### config.mk
export PLATFORM = ihp-sg13g2
export DESIGN_NAME = bcd_addsub_seq
export DESIGN_NICKNAME = d
export VERILOG_FILES = /design/src/rtl/bcd_addsub_seq.sv
export SDC_FILE = /design/constraint.sdc
export NUM_CORES = 1
export LEC_CHECK = 0
export BUFFER_PORTS_ARGS = -buffer_cell sg13g2_buf_2
export CAP_MARGIN = 20
export CORE_MARGIN = 20
export CORE_UTILIZATION = 63
export DETAILED_ROUTE_END_ITERATION = 6
export GPL_TIMING_DRIVEN = 0
export HOLD_SLACK_MARGIN = 0.02
export PLACE_DENSITY = 0.89
export SLEW_MARGIN = 30
export SYNTH_ARGS = -nofsm -noshare
export SYNTH_HDL_FRONTEND = slang
export SYNTH_SLANG_ARGS = --single-unit
### constraint.sdc
create_clock -name clk -period 3.1 [get_ports clk]
set_input_delay 0.31 -clock clk [delete_from_list [all_inputs] [get_ports clk]]
set_output_delay 0.31 -clock clk [all_outputs]
set_load 0.03 [all_outputs]
### src/rtl/bcd_addsub_seq.sv
`default_nettype none
// ============================================================================
// Module   : bcd_addsub_seq
// Function : Digit-serial BCD adder/subtractor (LSD first) producing a BCD
//            magnitude plus carry/negative/error flags.
// Revision : 1.0 - initial release
// ============================================================================
module bcd_addsub_seq #(
    parameter int DIGITS = 4
) (
    input  logic                  clk,
    input  logic                  rst,
    input  logic                  start,
    input  logic                  op,
    input  logic [4*DIGITS-1:0]   a,
    input  logic [4*DIGITS-1:0]   b,
    output logic                  busy,
    output logic                  done,
    output logic [4*DIGITS-1:0]   result,
    output logic                  cout,
    output logic                  neg,
    output logic                  err
);
    localparam int W  = 4 * DIGITS;
    localparam int IW = $clog2(DIGITS);
    localparam logic [IW-1:0] c_LAST = IW'(DIGITS - 1);

    typedef enum logic [1:0] {
        S_IDLE = 2'd0,
        S_CALC = 2'd1,
        S_FIX  = 2'd2,
        S_DONE = 2'd3
    } state_t;

    state_t          r_state, w_next;
    logic [W-1:0]    r_a, r_b, r_result;
    logic            r_op, r_c, r_cout, r_neg, r_err;
    logic [IW-1:0]   r_idx;
    logic [3:0]      w_da, w_db, w_digit;
    logic [4:0]      w_raw;
    logic            w_carry, w_last, w_bad;

    always_comb begin
        w_bad = 1'b0;
        for (int k = 0; k < DIGITS; k++) begin
            if (a[4*k +: 4] > 4'd9 || b[4*k +: 4] > 4'd9) w_bad = 1'b1;
        end
    end

    // Shared decimal digit step; FIX reuses it to form 9's complement + 1.
    always_comb begin
        w_da = r_a[3:0];
        w_db = r_op ? (4'd9 - r_b[3:0]) : r_b[3:0];
        if (r_state == S_FIX) begin
            w_da = 4'd9 - r_result[3:0];
            w_db = 4'd0;
        end
        w_raw   = {1'b0, w_da} + {1'b0, w_db} + {4'd0, r_c};
        w_carry = (w_raw > 5'd9);
        w_digit = w_carry ? (w_raw[3:0] + 4'd6) : w_raw[3:0];
    end

    assign w_last = (r_idx == c_LAST);

    always_ff @(posedge clk) begin
        if (rst) r_state <= S_IDLE;
        else     r_state <= w_next;
    end

    always_comb begin
        w_next = r_state;
        busy   = 1'b0;
        done   = 1'b0;
        case (r_state)
            S_IDLE: if (start) w_next = w_bad ? S_DONE : S_CALC;
            S_CALC: begin
                busy = 1'b1;
                if (w_last) w_next = (r_op && !w_carry) ? S_FIX : S_DONE;
            end
            S_FIX: begin
                busy = 1'b1;
                if (w_last) w_next = S_DONE;
            end
            S_DONE: begin
                done   = 1'b1;
                w_next = S_IDLE;
            end
            default: w_next = S_IDLE;
        endcase
    end

    // Operands shift right one digit per step; result digits enter at the top,
    // so after DIGITS steps every digit sits in its own position again.
    always_ff @(posedge clk) begin
        if (rst) begin
            r_a      <= '0;
            r_b      <= '0;
            r_op     <= 1'b0;
            r_idx    <= '0;
            r_c      <= 1'b0;
            r_result <= '0;
            r_cout   <= 1'b0;
            r_neg    <= 1'b0;
            r_err    <= 1'b0;
        end else begin
            case (r_state)
                S_IDLE: if (start) begin
                    r_a      <= a;
                    r_b      <= b;
                    r_op     <= op;
                    r_idx    <= '0;
                    r_c      <= op;
                    r_result <= '0;
                    r_cout   <= 1'b0;
                    r_neg    <= 1'b0;
                    r_err    <= w_bad;
                end
                S_CALC: begin
                    r_a      <= r_a >> 4;
                    r_b      <= r_b >> 4;
                    r_result <= {w_digit, r_result[W-1:4]};
                    r_c      <= w_carry;
                    r_idx    <= r_idx + IW'(1);
                    if (w_last) begin
                        r_idx <= '0;
                        if (!r_op) begin
                            r_cout <= w_carry;
                        end else if (!w_carry) begin
                            r_neg <= 1'b1;
                            r_c   <= 1'b1;
                        end
                    end
                end
                S_FIX: begin
                    r_result <= {w_digit, r_result[W-1:4]};
                    r_c      <= w_carry;
                    r_idx    <= w_last ? '0 : (r_idx + IW'(1));
                end
                default: ;
            endcase
        end
    end

    assign result = r_result;
    assign cout   = r_cout;
    assign neg    = r_neg;
    assign err    = r_err;

endmodule
`default_nettype wire
# ---- Word-level counts from Yosys, hierarchy flattened
# Index checks and enable logic that the tools add are counted.
dict set report op_classes {
  reduce_logical 18
  n_eq_ne 10
  n_bitwise 0
  add_sub_neg 6
  n_mul 0
  div 0
  n_lt_le_gt_ge 9
  n_shift 0
  muxes 37
}
# op n
set op_table {}
lappend op_table {{16-bit one-hot mux with 2 select lines} 3}
lappend op_table {{16-bit 2-to-1 mux} 3}
lappend op_table {{4-bit greater-than comparator (second input constant)} 8}
lappend op_table {{1-bit 2-to-1 mux} 16}
lappend op_table {{4-bit 2-to-1 mux} 4}
lappend op_table {{2-bit 2-to-1 mux} 6}
lappend op_table {{2-bit inequality test (second input constant)} 6}
lappend op_table {{2-bit one-hot mux with 4 select lines} 1}
lappend op_table {{2-bit AND reduction} 4}
lappend op_table {{4-bit subtractor (first input constant)} 2}
lappend op_table {{2-bit == test (second input constant)} 3}
lappend op_table {{4-bit by 4-bit adder with 5-bit output} 1}
lappend op_table {{5-bit by 1-bit adder with 5-bit output} 1}
lappend op_table {{5-bit by 4-bit greater-than comparator with 1-bit output (second input constant)} 1}
lappend op_table {{5-bit AND reduction} 1}
lappend op_table {{4-bit by 3-bit adder with 4-bit output (second input constant)} 1}
lappend op_table {{1-bit logical OR} 4}
lappend op_table {{1-bit one-hot mux with 2 select lines} 2}
lappend op_table {{2-bit one-hot mux with 2 select lines} 1}
lappend op_table {{4-bit AND reduction} 1}
lappend op_table {{2-bit nonzero test} 2}
lappend op_table {{1-bit one-hot mux with 3 select lines} 1}
lappend op_table {{3-bit AND reduction} 1}
lappend op_table {{3-bit nonzero test} 1}
lappend op_table {{other kinds (6)} 6}
dict set report word_totals {
  register_bits 57
  word_cells 90
  latchBits 0
  ramBits 0
  inputBits 36
  rom_bits 0
  n_memories 0
  out_inout_bits 21
}

# ---- Depth between registers and ports, before layout
# Gate-level depths: netlist (run 1).
dict set report depth {
  ltp_word 11
  ltp_mapped 9
  mapped_depth_nobuf 7
}

# ---- Worst setup path after synthesis (run 1)
# Ideal clock, no wire load.
dict set report synth_path {
  path_type {register to register}
  startpoint {register r_b[1]}
  endpoint {register r_cout (netlist: cout)}
  required_ps 2981
  n_path_buf 1
  synth_period_minus_slack_ps 1304
  stages_incl_launch_ff 9
  arrival_ps 1185
  setup_time_ps 119
  path_slack_ps 1796
  cell_sequence {dfrbpq_1 -> buf_16 -> or2_1 -> o21ai_1 -> and2_2 -> a22oi_1 -> or3_2 -> and3_1 -> a21o_1}
}
dict set report synth_via {
  elab_chain_cells 9
}
# element line
set synth_rtl {}
lappend synth_rtl {{start: declaration} 36} ;# logic [W-1:0] r_a, r_b, r_result;
lappend synth_rtl {{start signal: assignment} 120} ;# r_b <= r_b >> 4;
lappend synth_rtl {{4-bit subtractor} 53} ;# w_db = r_op ? (4'd9 - r_b[3:0]) : r_b[3:0];
lappend synth_rtl {{4-bit 2-to-1 mux (*)} 53}
lappend synth_rtl {{4-bit 2-to-1 mux (*)} 54} ;# if (r_state == S_FIX) begin
lappend synth_rtl {{4-bit by 4-bit adder with 5-bit output (*)} 58} ;# w_raw = {1'b0, w_da} + {1'b0, w_db} + {4'd0, r_c};
lappend synth_rtl {{5-bit by 1-bit adder with 5-bit output (*)} 58}
lappend synth_rtl {{5-bit by 4-bit greater-than comparator with 1-bit output (*)} 59} ;# w_carry = (w_raw > 5'd9);
lappend synth_rtl {{1-bit 2-to-1 mux (*)} 126} ;# if (!r_op) begin
lappend synth_rtl {{1-bit 2-to-1 mux (*)} 124} ;# if (w_last) begin
lappend synth_rtl {{1-bit one-hot mux with 2 select lines (*)} 106} ;# case (r_state)
lappend synth_rtl {{end signal: assignment} 127} ;# r_cout <= w_carry;
lappend synth_rtl {{end: declaration} 37} ;# logic r_op, r_c, r_cout, r_neg, r_err;
# Every way passes the cells marked *; elsewhere a longest branch is shown, timed or not. The select of a mux whose other input is x is not followed.
# A chain may end at the register's enable or synchronous reset.

# ---- Worst setup path after layout (run 1)
dict set report layout_path {
  startpoint {register r_state[1]}
  endpoint {output port busy}
}
dict set report layout_via {
  elab_chain_cells 3
  word_cells_on_any_way 4
  cone_classes {eq/ne (2); mux (1); reduce/logical (1)}
}
# element line
set layout_rtl {}
lappend layout_rtl {{start: declaration} 35} ;# state_t r_state, w_next;
lappend layout_rtl {{start signal: assignment} 67} ;# else r_state <= w_next;
lappend layout_rtl {{2-bit == test or 2-bit by 1-bit == test with 1-bit output (tied branches)} 74} ;# case (r_state)
lappend layout_rtl {{2-bit OR reduction (no line) (*)} n/a}
lappend layout_rtl {{1-bit 2-to-1 mux (*)} 74}
lappend layout_rtl {{end: declaration} 17} ;# output logic busy,
# Every way passes the cells marked *; elsewhere a longest branch is shown, timed or not.

==> results.yml, run 1 <==
floorplan:
  taps: 0
  initial_core_util_pct: 65.62
  coreArea_mm2: 0.009954
  die_area_mm2: 0.02011
  die_w_um: 141.8
  die_h_um: 141.8
  std_cell_rows: 26
  num_io_pins: 57
worst_setup_path:
  crit_path_frequent_cell: "buf_1"
  r2r_cells: 9
  r2r-end: "r_c$_SDFFE_PP0P_"
  startpoint_type: "register"
  crit_path_cell_trace: "buf_4 > buf_1 > inv_1 > nand2_1 > buf_1 > buf_1 > nand2_2 > buf_1 > buf_2"
  crit_path_max_fanout: 8
  cp-end-kind: "output pin"
  worstPathArrival_ns: 1.59
  crit_end: "busy"
  critical_path_required_ns: 2.79
  reg2reg_from: "r_op$_SDFFE_PP0P_"
  crit_slowest_cell: "buf_1"
  reg2reg_slack_ns: 1.36
  crit_type: "register to output pin"
  worstSetupStartpoint: "r_state[1]$_SDFFE_PP0P_"
  cpPeakStageDelay_ns: 0.19
clock_network:
  ctsHoldBuffers: 0
  cts_tree: "built"
  postCtsResizedCells: 0
  htree_levels: 4
  clockBufferDepth: 2
  clk_latency_ns: 0.33
  post-cts-setup-buffer-count: 0
  cts_root_buffer: "buf_4"
  cts_sinks: 57
  cts_buffers: 17
  clk_pin_slew_ns: 0.03
job:
  drv_cap: 0
power:
  vdd_drop_max_mv: 3.593
  p_leak_nw: 168.3
  swShare_pct: 23.37
  power.internal_mw: 1.623
  p_switching_uw: 494.8
  combPwrFrac_pct: 19.5
  p_per_area_mw_per_mm2: 262.1
  clkPwrFrac_pct: 29.1
  p_seq_share_pct: 51.5
  total_power_mw: 2.118
drt:
  drt_first_pass_iters: 4
  first_iter_violations: 294
  avgRoutedWirePerCell_um: 23.25
  drt_drc_violations_left: 0
  drt_wl_total_mm: 14.28
  via_count: 3656
  viasPerCell: 5.954
  ant_nets: 0
timing:
  tns_ns: 0
  finClkSkew_ns: 0.003807
  drv_fanout: 1
  hold_viol_final: 0
  setup_viol: 0
  tightest_slew_ns: 0.2554
  timing.fmax_mhz: 526.1
  layout_min_cycle_time_ns: 1.901
  min_period_over_period_pct: 61.31
  setup_ws_ns: 1.199
  slew_headroom_pct: 89.82
  rsz0062_at_grt: "false"
  maxSlewViolCount: 0
logic_synthesis:
  synth-xor-area-share_pct: 2.223
  seq_area_frac_synth_pct: 42.76
  synthTopCellsByArea: "dfrbpq_1, a21oi_1, nand2_1"
  synth_comb_area_leader: "simple AND/OR/NAND/NOR gates"
  synth-main-ff-cell: "dfrbpq_1"
  synth_top_cell_by_area: "dfrbpq_1"
  synthMostInstantiatedCell: "nand2_1"
  synth.distinct_cells: 37
  yosys.area_share.simple_pct: 26.00
  synth-compound-area-share_pct: 20.68
  syn_inst: 450
  synth_area_mm2: 0.006532
  synthMuxAreaShare_pct: 0
  yosysTopAreaCellShare_pct: 42.76
  synthTopCellsByCount: "nand2_1, nor2_1, a21oi_1"
  yosys_warnings: 1
  syn_avg_cell_area_um2: 14.52
  ys_ff_latch: 57
global_route:
  grt.overflow.total: 0
  grt_pass1_vias: 3528
  grt_max_degree: 17
  grt_usage_pct: 9.994
  grt_pass1_wl_mm: 22.24
  antenna_found_initial: 0
placement:
  io_buffers: 56
  place_ws_ns: 1.402
  dp_cells: 590
  gp_congestion: 0.4979
  dp_hpwl_mm: 11.40
  dpl-instance-area_mm2: 0.007650
finish:
  fin_cells: 614
  fin_nets: 645
  antenna_cells: 0
  area_delta_synth_final_pct: 23.69
  final_layout_size_suffix_gt1_share_pct: 16.61
  design_area_mm2: 0.008080
status:
  violations: "fanout limit"
  status: "finished, violations left"
worst_hold_path:
  hold_path_depth: 3
  hp-class: "input port to register"
-- power groups by stage --
stage | clock network, mW | logic [mW] | registers [mW]
finish | 0.616 | 0.412 | 1.09
floorplan | 0 | 0.275 | 1.10
CTS | 0.623 | 0.405 | 1.09
detailed placement | 0 | 0.402 | 1.10
global route | 0.657 | 0.449 | 1.09
global placement | 0 | 0.370 | 1.10
-- worst max-delay path: cells and delay by family, from the launching register on --
kind	cells	cell delay (ns)
and+or+nand+nor	2	0.23
DFF	1	0.18
buffers and inverters	7	0.86
-- state kept, by name, summed over array words and instances (netlist names) --
name / flops
neg: 1
r_idx: 2
r_c: 1
err: 1
r_a: 16
cout: 1
r_b: 16
result: 16
r_state: 2
r_op: 1
-- cell usage in the layout, fill, tap and decap left out, types with 3 or more instances in the layout --
master	count
xor2_1	3
and2_1	7
nor2b_1	4
dfrbpq_1	57
nand2_1	66
a221oi_1	8
nor4_1	5
buf_4	6
nor3_1	6
or2_1	5
buf_8	21
buf_1	52
tiehi	57
buf_2	59
a21o_1	10
nand2b_1	6
nand2_2	3
inv_1	17
a21oi_1	63
a22oi_1	25
nand4_1	4
nand3_1	6
o21ai_1	26
nor2_1	65
xnor2_1	7
and3_1	6
-- cells by family after synthesis --
kind of cell	after synthesis
compound gates	134
xor+xnor	10
buf+inv	49
flops	57
other cells	1
simple gates	199
-- worst min-delay path by stage --
stage,startpoint,end,slack (ns)
floorplan,r_a[12]$_SDFFE_PP0P_,r_a[12]$_SDFFE_PP0P_,0.28
global placement,neg$_SDFFE_PP0P_,neg$_SDFFE_PP0P_,0.27
detailed placement,neg$_SDFFE_PP0P_,neg$_SDFFE_PP0P_,0.29
CTS,op,r_op$_SDFFE_PP0P_,0.17
global route,a[15],r_a[15]$_SDFFE_PP0P_,0.16
finish,op,r_op$_SDFFE_PP0P_,0.18
-- metal layers --
metal   wire length (um)  share of wire [%]  global-route usage (%)
Metal2              7524                 53                   26.60
Metal3              5834                 41                   14.65
Metal4               862                6.0                  0.2592
Metal5                54               0.38                       0
-- through the flow --
step / utilization, % / hold slack, ns
floorplan: - / 0.2813
global placement: 74.81 / 0.2745
detailed placement: 76.85 / 0.2866
CTS: 81.17 / 0.1704
global route: 81.17 / 0.1620
finish: 81.17 / 0.1792
-- final cells by class --
type	count	area, um^2
Multi-Input combinational cell	343	3195
Sequential cell	57	2792
Fill cell	432	1874
Timing Repair Buffer	84	711.2
Buffer	39	482.6
Tie cell	57	413.7
Clock buffer	17	391.9
Inverter	10	54.43
Clock inverter	7	38.10
No activity file was read; power rests on OpenSTA's default activity.
==> inputs of run 2 (changes only) <==
Settings changed: ABC_AREA from default to 1, CORE_UTILIZATION 63 to 51, PLACE_DENSITY 0.89 to 0.79.
Clock period 3.1 ns to 1.6 ns, I/O delays scaled along.
==> run 2 against run 1 <==
Against the previous run: the run ends with fanout limit, setup timing unresolved; core utilization shrank 11 points; first-iteration DRC count shrank 28%; routed wire length decreased by 15%; worst setup slack worse by 1.2 ns; cell area down 13%; sequential power up 140%; power rose to 2.8 times the previous value.
==> results.yml, run 2 <==
timing:
  drv_fanout: 1
  min_period_over_period_pct: 101.6
  tns_ns: -0.02696
  slew_headroom_pct: 91.02
  finClkSkew_ns: 0.007421
  setup_ws_ns: -0.02508
  hold_viol_final: 0
  rsz0062_at_grt: "true"
  maxSlewViolCount: 0
  tightest_slew_ns: 0.2253
  layout_min_cycle_time_ns: 1.625
  setup_viol: 2
  timing.fmax_mhz: 615.4
worst_setup_path:
  r2r_cells: 16
  cp-end-kind: "register"
  startpoint_type: "register"
  critical_path_required_ns: 1.80
  crit_type: "register to register"
  crit_path_max_fanout: 6
  worstPathArrival_ns: 1.83
floorplan:
  taps: 0
  initial_core_util_pct: 53.27
  coreArea_mm2: 0.01005
  num_io_pins: 57
  die_w_um: 142.4
  die_area_mm2: 0.02029
  die_h_um: 142.4
  std_cell_rows: 26
placement:
  gp_congestion: 0.5030
  dp_cells: 478
  dpl-instance-area_mm2: 0.006410
  dp_hpwl_mm: 9.393
  io_buffers: 55
clock_network:
  cts_root_buffer: "buf_4"
  clockBufferDepth: 2
  clk_pin_slew_ns: 0.03
  cts_tree: "built"
  clk_latency_ns: 0.33
  htree_levels: 4
  cts_buffers: 17
  cts_sinks: 57
drt:
  viasPerCell: 5.768
  ant_nets: 0
  drt_drc_violations_left: 0
  first_iter_violations: 213
  drt_wl_total_mm: 12.18
  via_count: 2959
  avgRoutedWirePerCell_um: 23.74
  drt_first_pass_iters: 5
job:
  drv_cap: 0
logic_synthesis:
  yosysTopAreaCellShare_pct: 52.18
  synth_comb_area_leader: "compound AO/OA/AOI/OAI gates"
  yosys_warnings: 1
  synthMuxAreaShare_pct: 0
  yosys.area_share.simple_pct: 16.95
  synth-xor-area-share_pct: 1.899
  synthTopCellsByCount: "a21oi_1, dfrbpq_1, o21ai_1"
  synthTopCellsByArea: "dfrbpq_1, a21oi_1, o21ai_1"
  synth_area_mm2: 0.005352
  syn_inst: 346
  syn_avg_cell_area_um2: 15.47
  synth.distinct_cells: 26
  synthMostInstantiatedCell: "a21oi_1"
  synth-compound-area-share_pct: 23.99
  ys_ff_latch: 57
  synth-main-ff-cell: "dfrbpq_1"
  seq_area_frac_synth_pct: 52.18
  synth_top_cell_by_area: "dfrbpq_1"
global_route:
  grt.overflow.total: 0
  antenna_found_initial: 0
  grt_usage_pct: 8.520
  grt_pass1_wl_mm: 18.81
  grt_pass1_vias: 2896
  grt_max_degree: 17
finish:
  final_layout_size_suffix_gt1_share_pct: 20.08
  area_delta_synth_final_pct: 31.08
  antenna_cells: 0
  fin_cells: 513
  final_cell_mix: "a21oi_1, tiehi, buf_2, dfrbpq_1, buf_1"
  fin_nets: 544
  utilization_pct: 69.83
  final_common_cell: "a21oi_1"
  design_area_mm2: 0.007016
worst_hold_path:
  hp-class: "input port to register"
  hold_path_depth: 3
power:
  p_per_area_mw_per_mm2: 848.5
  p_leak_nw: 222.9
  vdd_drop_max_mv: 6.471
status:
  status: "finished, violations left"
  violations: "fanout limit, setup timing"
## run 2: cell types whose count changed after synthesis, moves of 10 or more
| cell | change |
|---|---|
| a21o_1 | -10 |
| nor2_1 | -36 |
| o21ai_1 | +17 |
| nand2_1 | -41 |
| nor2b_1 | +24 |
## run 2: critical path, stage by stage, from the launching register on
cell	delay, ns
dfrbpq_2	0.20
inv_4	0.03
nand2_2	0.04
buf_8	0.08
nand3_1	0.13
nor2_2	0.10
a21oi_2	0.05
o21ai_1	0.17
nand2_2	0.09
nand2_2	0.06
nand2_2	0.05
nand2_2	0.04
nand2_2	0.07
nand2_2	0.07
buf_1	0.09
nand4_1	0.11
a21oi_1	0.09
## run 2: kinds of logic after synthesis
logic type                Yosys count
and+or+nand+nor                   108
other                               1
xor gates and xnor gates            7
DFF                                57
AOI/OAI and AO/OA                 134
buffers and inverters              39
## run 2: per-layer routing
layer   wire [um]  GRT usage, %  vias up
Metal1          -             -     1525
Metal2       6598         22.41     1324
Metal3       5081         12.71      110
Metal4        497        0.1632        0
Metal5          0             0        -
## run 2: repair_timing
action	CTS	global route
hold buffers	2	0
gates resized for setup	9	11
pin swaps	4	8
endpoints found under the hold margin	2	0
setup buffers	1	9
setup endpoints to repair	13	8
## run 2: area by class of cell
class,count,area (um^2)
fill,527,3032
sequential,57,2798
multi-input combinational,249,2333
timing repair buffer,88,780.2
tie,57,413.7
clock buffer,17,391.9
buffer,20,154.2
inverter,18,107.1
clock inverter,7,38.10
## run 2: path summary, 6_finish.rpt
kind | end | slack, ns | from
worst min-delay path | r_b[14]$_SDFFE_PP0P_ | 0.04 | b[14]
worst max register to register | cout$_SDFFE_PP0P_ | -0.03 | r_state[0]$_SDFFE_PP0P_
worst max-delay path | cout$_SDFFE_PP0P_ | -0.03 | r_state[0]$_SDFFE_PP0P_
worst min register to register | cout$_SDFFE_PP0P_ | 0.32 | cout$_SDFFE_PP0P_
## run 2: metrics by stage
step | hold WS [ns] | total power [mW] | setup WS, ns
after detailed placement | 0.2943 | 4.517 | -0.1229
after global routing | 0.02113 | 6.264 | -0.09795
after global placement | 0.2756 | 4.333 | 0.06849
final | 0.04141 | 5.953 | -0.02508
after CTS | 0.02708 | 5.792 | -0.001077
after floorplan | 0.2631 | 3.911 | 0.2298
## run 2: where the power goes
part | internal [mW] | total, mW | switching, mW
logic | 0.775 | 2.15 | 1.38
clock network | 0.765 | 1.20 | 0.435
registers | 2.44 | 2.60 | 0.165
==> inputs of run 3 (changes only) <==
Settings changed: CORE_UTILIZATION 51 to 40, PLACE_DENSITY 0.79 to 0.65.
==> run 3 against run 2 <==
Against the previous run: the flow finishes with violations (fanout limit); worst setup slack better by 0.042 ns; sequential power about the same; die area up 19%; clock power about the same; non-clock buffer count up 14; cell count up 2.7%; via count down 4.7%; maximum frequency up 2.7%; core utilization down 13 points; sequential share of layout area down 0.69 points.
==> results.yml, run 3 (same netlist as run 2, synthesis figures left out) <==
drt:
  drt_wl_total_mm: 11.78
  via_count: 2819
  avgRoutedWirePerCell_um: 22.35
  viasPerCell: 5.349
  first_iter_violations: 146
  drt_first_pass_iters: 4
  ant_nets: 0
  drt_drc_violations_left: 0
worst_hold_path:
  hp-class: "input port to register"
power:
  vdd_drop_max_mv: 10.45
  p_leak_nw: 375.1
  p_per_area_mw_per_mm2: 844.1
  total_power_mw: 6.027
timing:
  slew_headroom_pct: 90.17
  layout_min_cycle_time_ns: 1.583
  timing.fmax_mhz: 631.8
  setup_viol: 0
  maxSlewViolCount: 0
  whs_ns: 0.04448
  finClkSkew_ns: 0.01099
  rsz0062_at_grt: "true"
  tightest_slew_ns: 0.2465
  hold_viol_final: 0
  drv_fanout: 1
  setup_ws_ns: 0.01722
  min_period_over_period_pct: 98.92
clock_network:
  clk_latency_ns: 0.33
  cts_sinks: 57
  htree_levels: 4
  clk_pin_slew_ns: 0.03
  cts_tree: "built"
  cts_buffers: 17
  cts_root_buffer: "buf_4"
  clockBufferDepth: 2
worst_setup_path:
  cpPeakStageDelay_ns: 0.20
  worst-path-buf-inv: 3
  startpoint_type: "register"
  crit_path_cell_trace: "inv_4 > nand2_2 > buf_8 > nand3_1 > buf_1 > nor2_2 > a21oi_2 > o21ai_1 > xnor2_1 > nand2_2 > nand2_2 > nand3_1 > nand2_2 > nand2_2 > nand2_2 > a21oi_2"
  crit_type: "register to register"
  crit_path_frequent_cell: "nand2_2"
  crit_slowest_cell: "dfrbpq_2"
  worstPathArrival_ns: 1.79
  crit_family: "simple AND/OR/NAND/NOR gates"
  cp-end-kind: "register"
  crit_path_max_fanout: 4
  critical_path_required_ns: 1.81
global_route:
  grt_pass1_wl_mm: 18.48
  grt_max_degree: 17
  grt_pass1_vias: 2980
  antenna_found_initial: 0
  grt.overflow.total: 0
  grt_usage_pct: 6.952
placement:
  dp_hpwl_mm: 9.122
  io_buffers: 55
  place_ws_ns: -0.1226
  gp_congestion: 0.5148
status:
  violations: "fanout limit"
  status: "finished, violations left"
floorplan:
  die_h_um: 155.7
  die_area_mm2: 0.02423
  taps: 0
  num_io_pins: 57
  die_w_um: 155.7
  initial_core_util_pct: 42.39
  coreArea_mm2: 0.01263
  std_cell_rows: 29
finish:
  fin_nets: 558
  final_layout_size_suffix_gt1_share_pct: 19.92
  final_cell_mix: "a21oi_1, buf_1, buf_2, tiehi, dfrbpq_1"
  antenna_cells: 0
  area_delta_synth_final_pct: 33.39
  final_common_cell: "a21oi_1"
  num-fill-cells: 737
job:
  drv_cap: 0
[run 3: through the flow]
step	util, %	std cells	area [um^2]	TNS, ns
global placement	49.55	457	6258	0
floorplan	-	402	5759	0
finish	56.54	527	7140	0
global route	56.54	527	7140	-0.5989
CTS	55.13	513	6962	0
detailed placement	50.76	478	6410	-0.4738
[run 3: metal layers]
metal   wire length (um)  vias to the layer above  GRT usage (%)
Metal5                 0                        -              0
Metal4               161                        0              0
Metal3              5404                       30          11.85
Metal2              6214                     1241          16.47
Metal1                 -                     1548              -
[run 3: what timing repair did]
| action | in CTS | in global routing |
|---|---|---|
| pin swaps | 4 | 10 |
| hold endpoints to repair | 2 | 2 |
| endpoints found under the setup margin | 7 | 8 |
| setup buffers | 9 | 13 |
| gates resized for setup | 7 | 15 |
| hold buffers | 2 | 2 |
[run 3: final cells by class]
cell class | instances | area [um^2] | share of cell area (%)
inverters | 18 | 110.7 | 1.550
clock buffers | 17 | 391.9 | 5.489
flip-flops and latches | 57 | 2798 | 39.19
clock inverters | 7 | 38.10 | 0.5337
repair buffers | 102 | 899.9 | 12.60
tie cells | 57 | 413.7 | 5.794
plain buffers | 20 | 148.8 | 2.084
multi-input cells | 249 | 2339 | 32.76
[run 3: power breakdown]
| part | total [mW] | switching [mW] | internal (mW) |
|---|---|---|---|
| Sequential | 2.59 | 0.157 | 2.44 |
| Combinational | 2.24 | 1.38 | 0.857 |
| Clock | 1.20 | 0.433 | 0.765 |
| Total | 6.03 | 1.97 | 4.06 |
[run 3: worst paths after layout]
kind                                              start                 endpoint  slack (ns)  cells past startpoint
worst max-delay path            r_state[0]$_SDFFE_PP0P_  r_state[0]$_SDFFE_PP0P_        0.02                     16
worst min-delay path                              a[14]     r_a[14]$_SDFFE_PP0P_        0.04                      3
worst max register to register  r_state[0]$_SDFFE_PP0P_  r_state[0]$_SDFFE_PP0P_        0.02                     16
worst min register to register         neg$_SDFFE_PP0P_         neg$_SDFFE_PP0P_        0.30                      2
[run 3: worst register-to-register path, stage by stage, from the launching register on]
cell and delay [ns]:
dfrbpq_2 0.20, inv_4 0.04, nand2_2 0.04, buf_8 0.08, nand3_1 0.08, buf_1 0.09
nor2_2 0.08, a21oi_2 0.05, o21ai_1 0.16, xnor2_1 0.18, nand2_2 0.10, nand2_2 0.05
nand3_1 0.10, nand2_2 0.07, nand2_2 0.05, nand2_2 0.04, a21oi_2 0.05
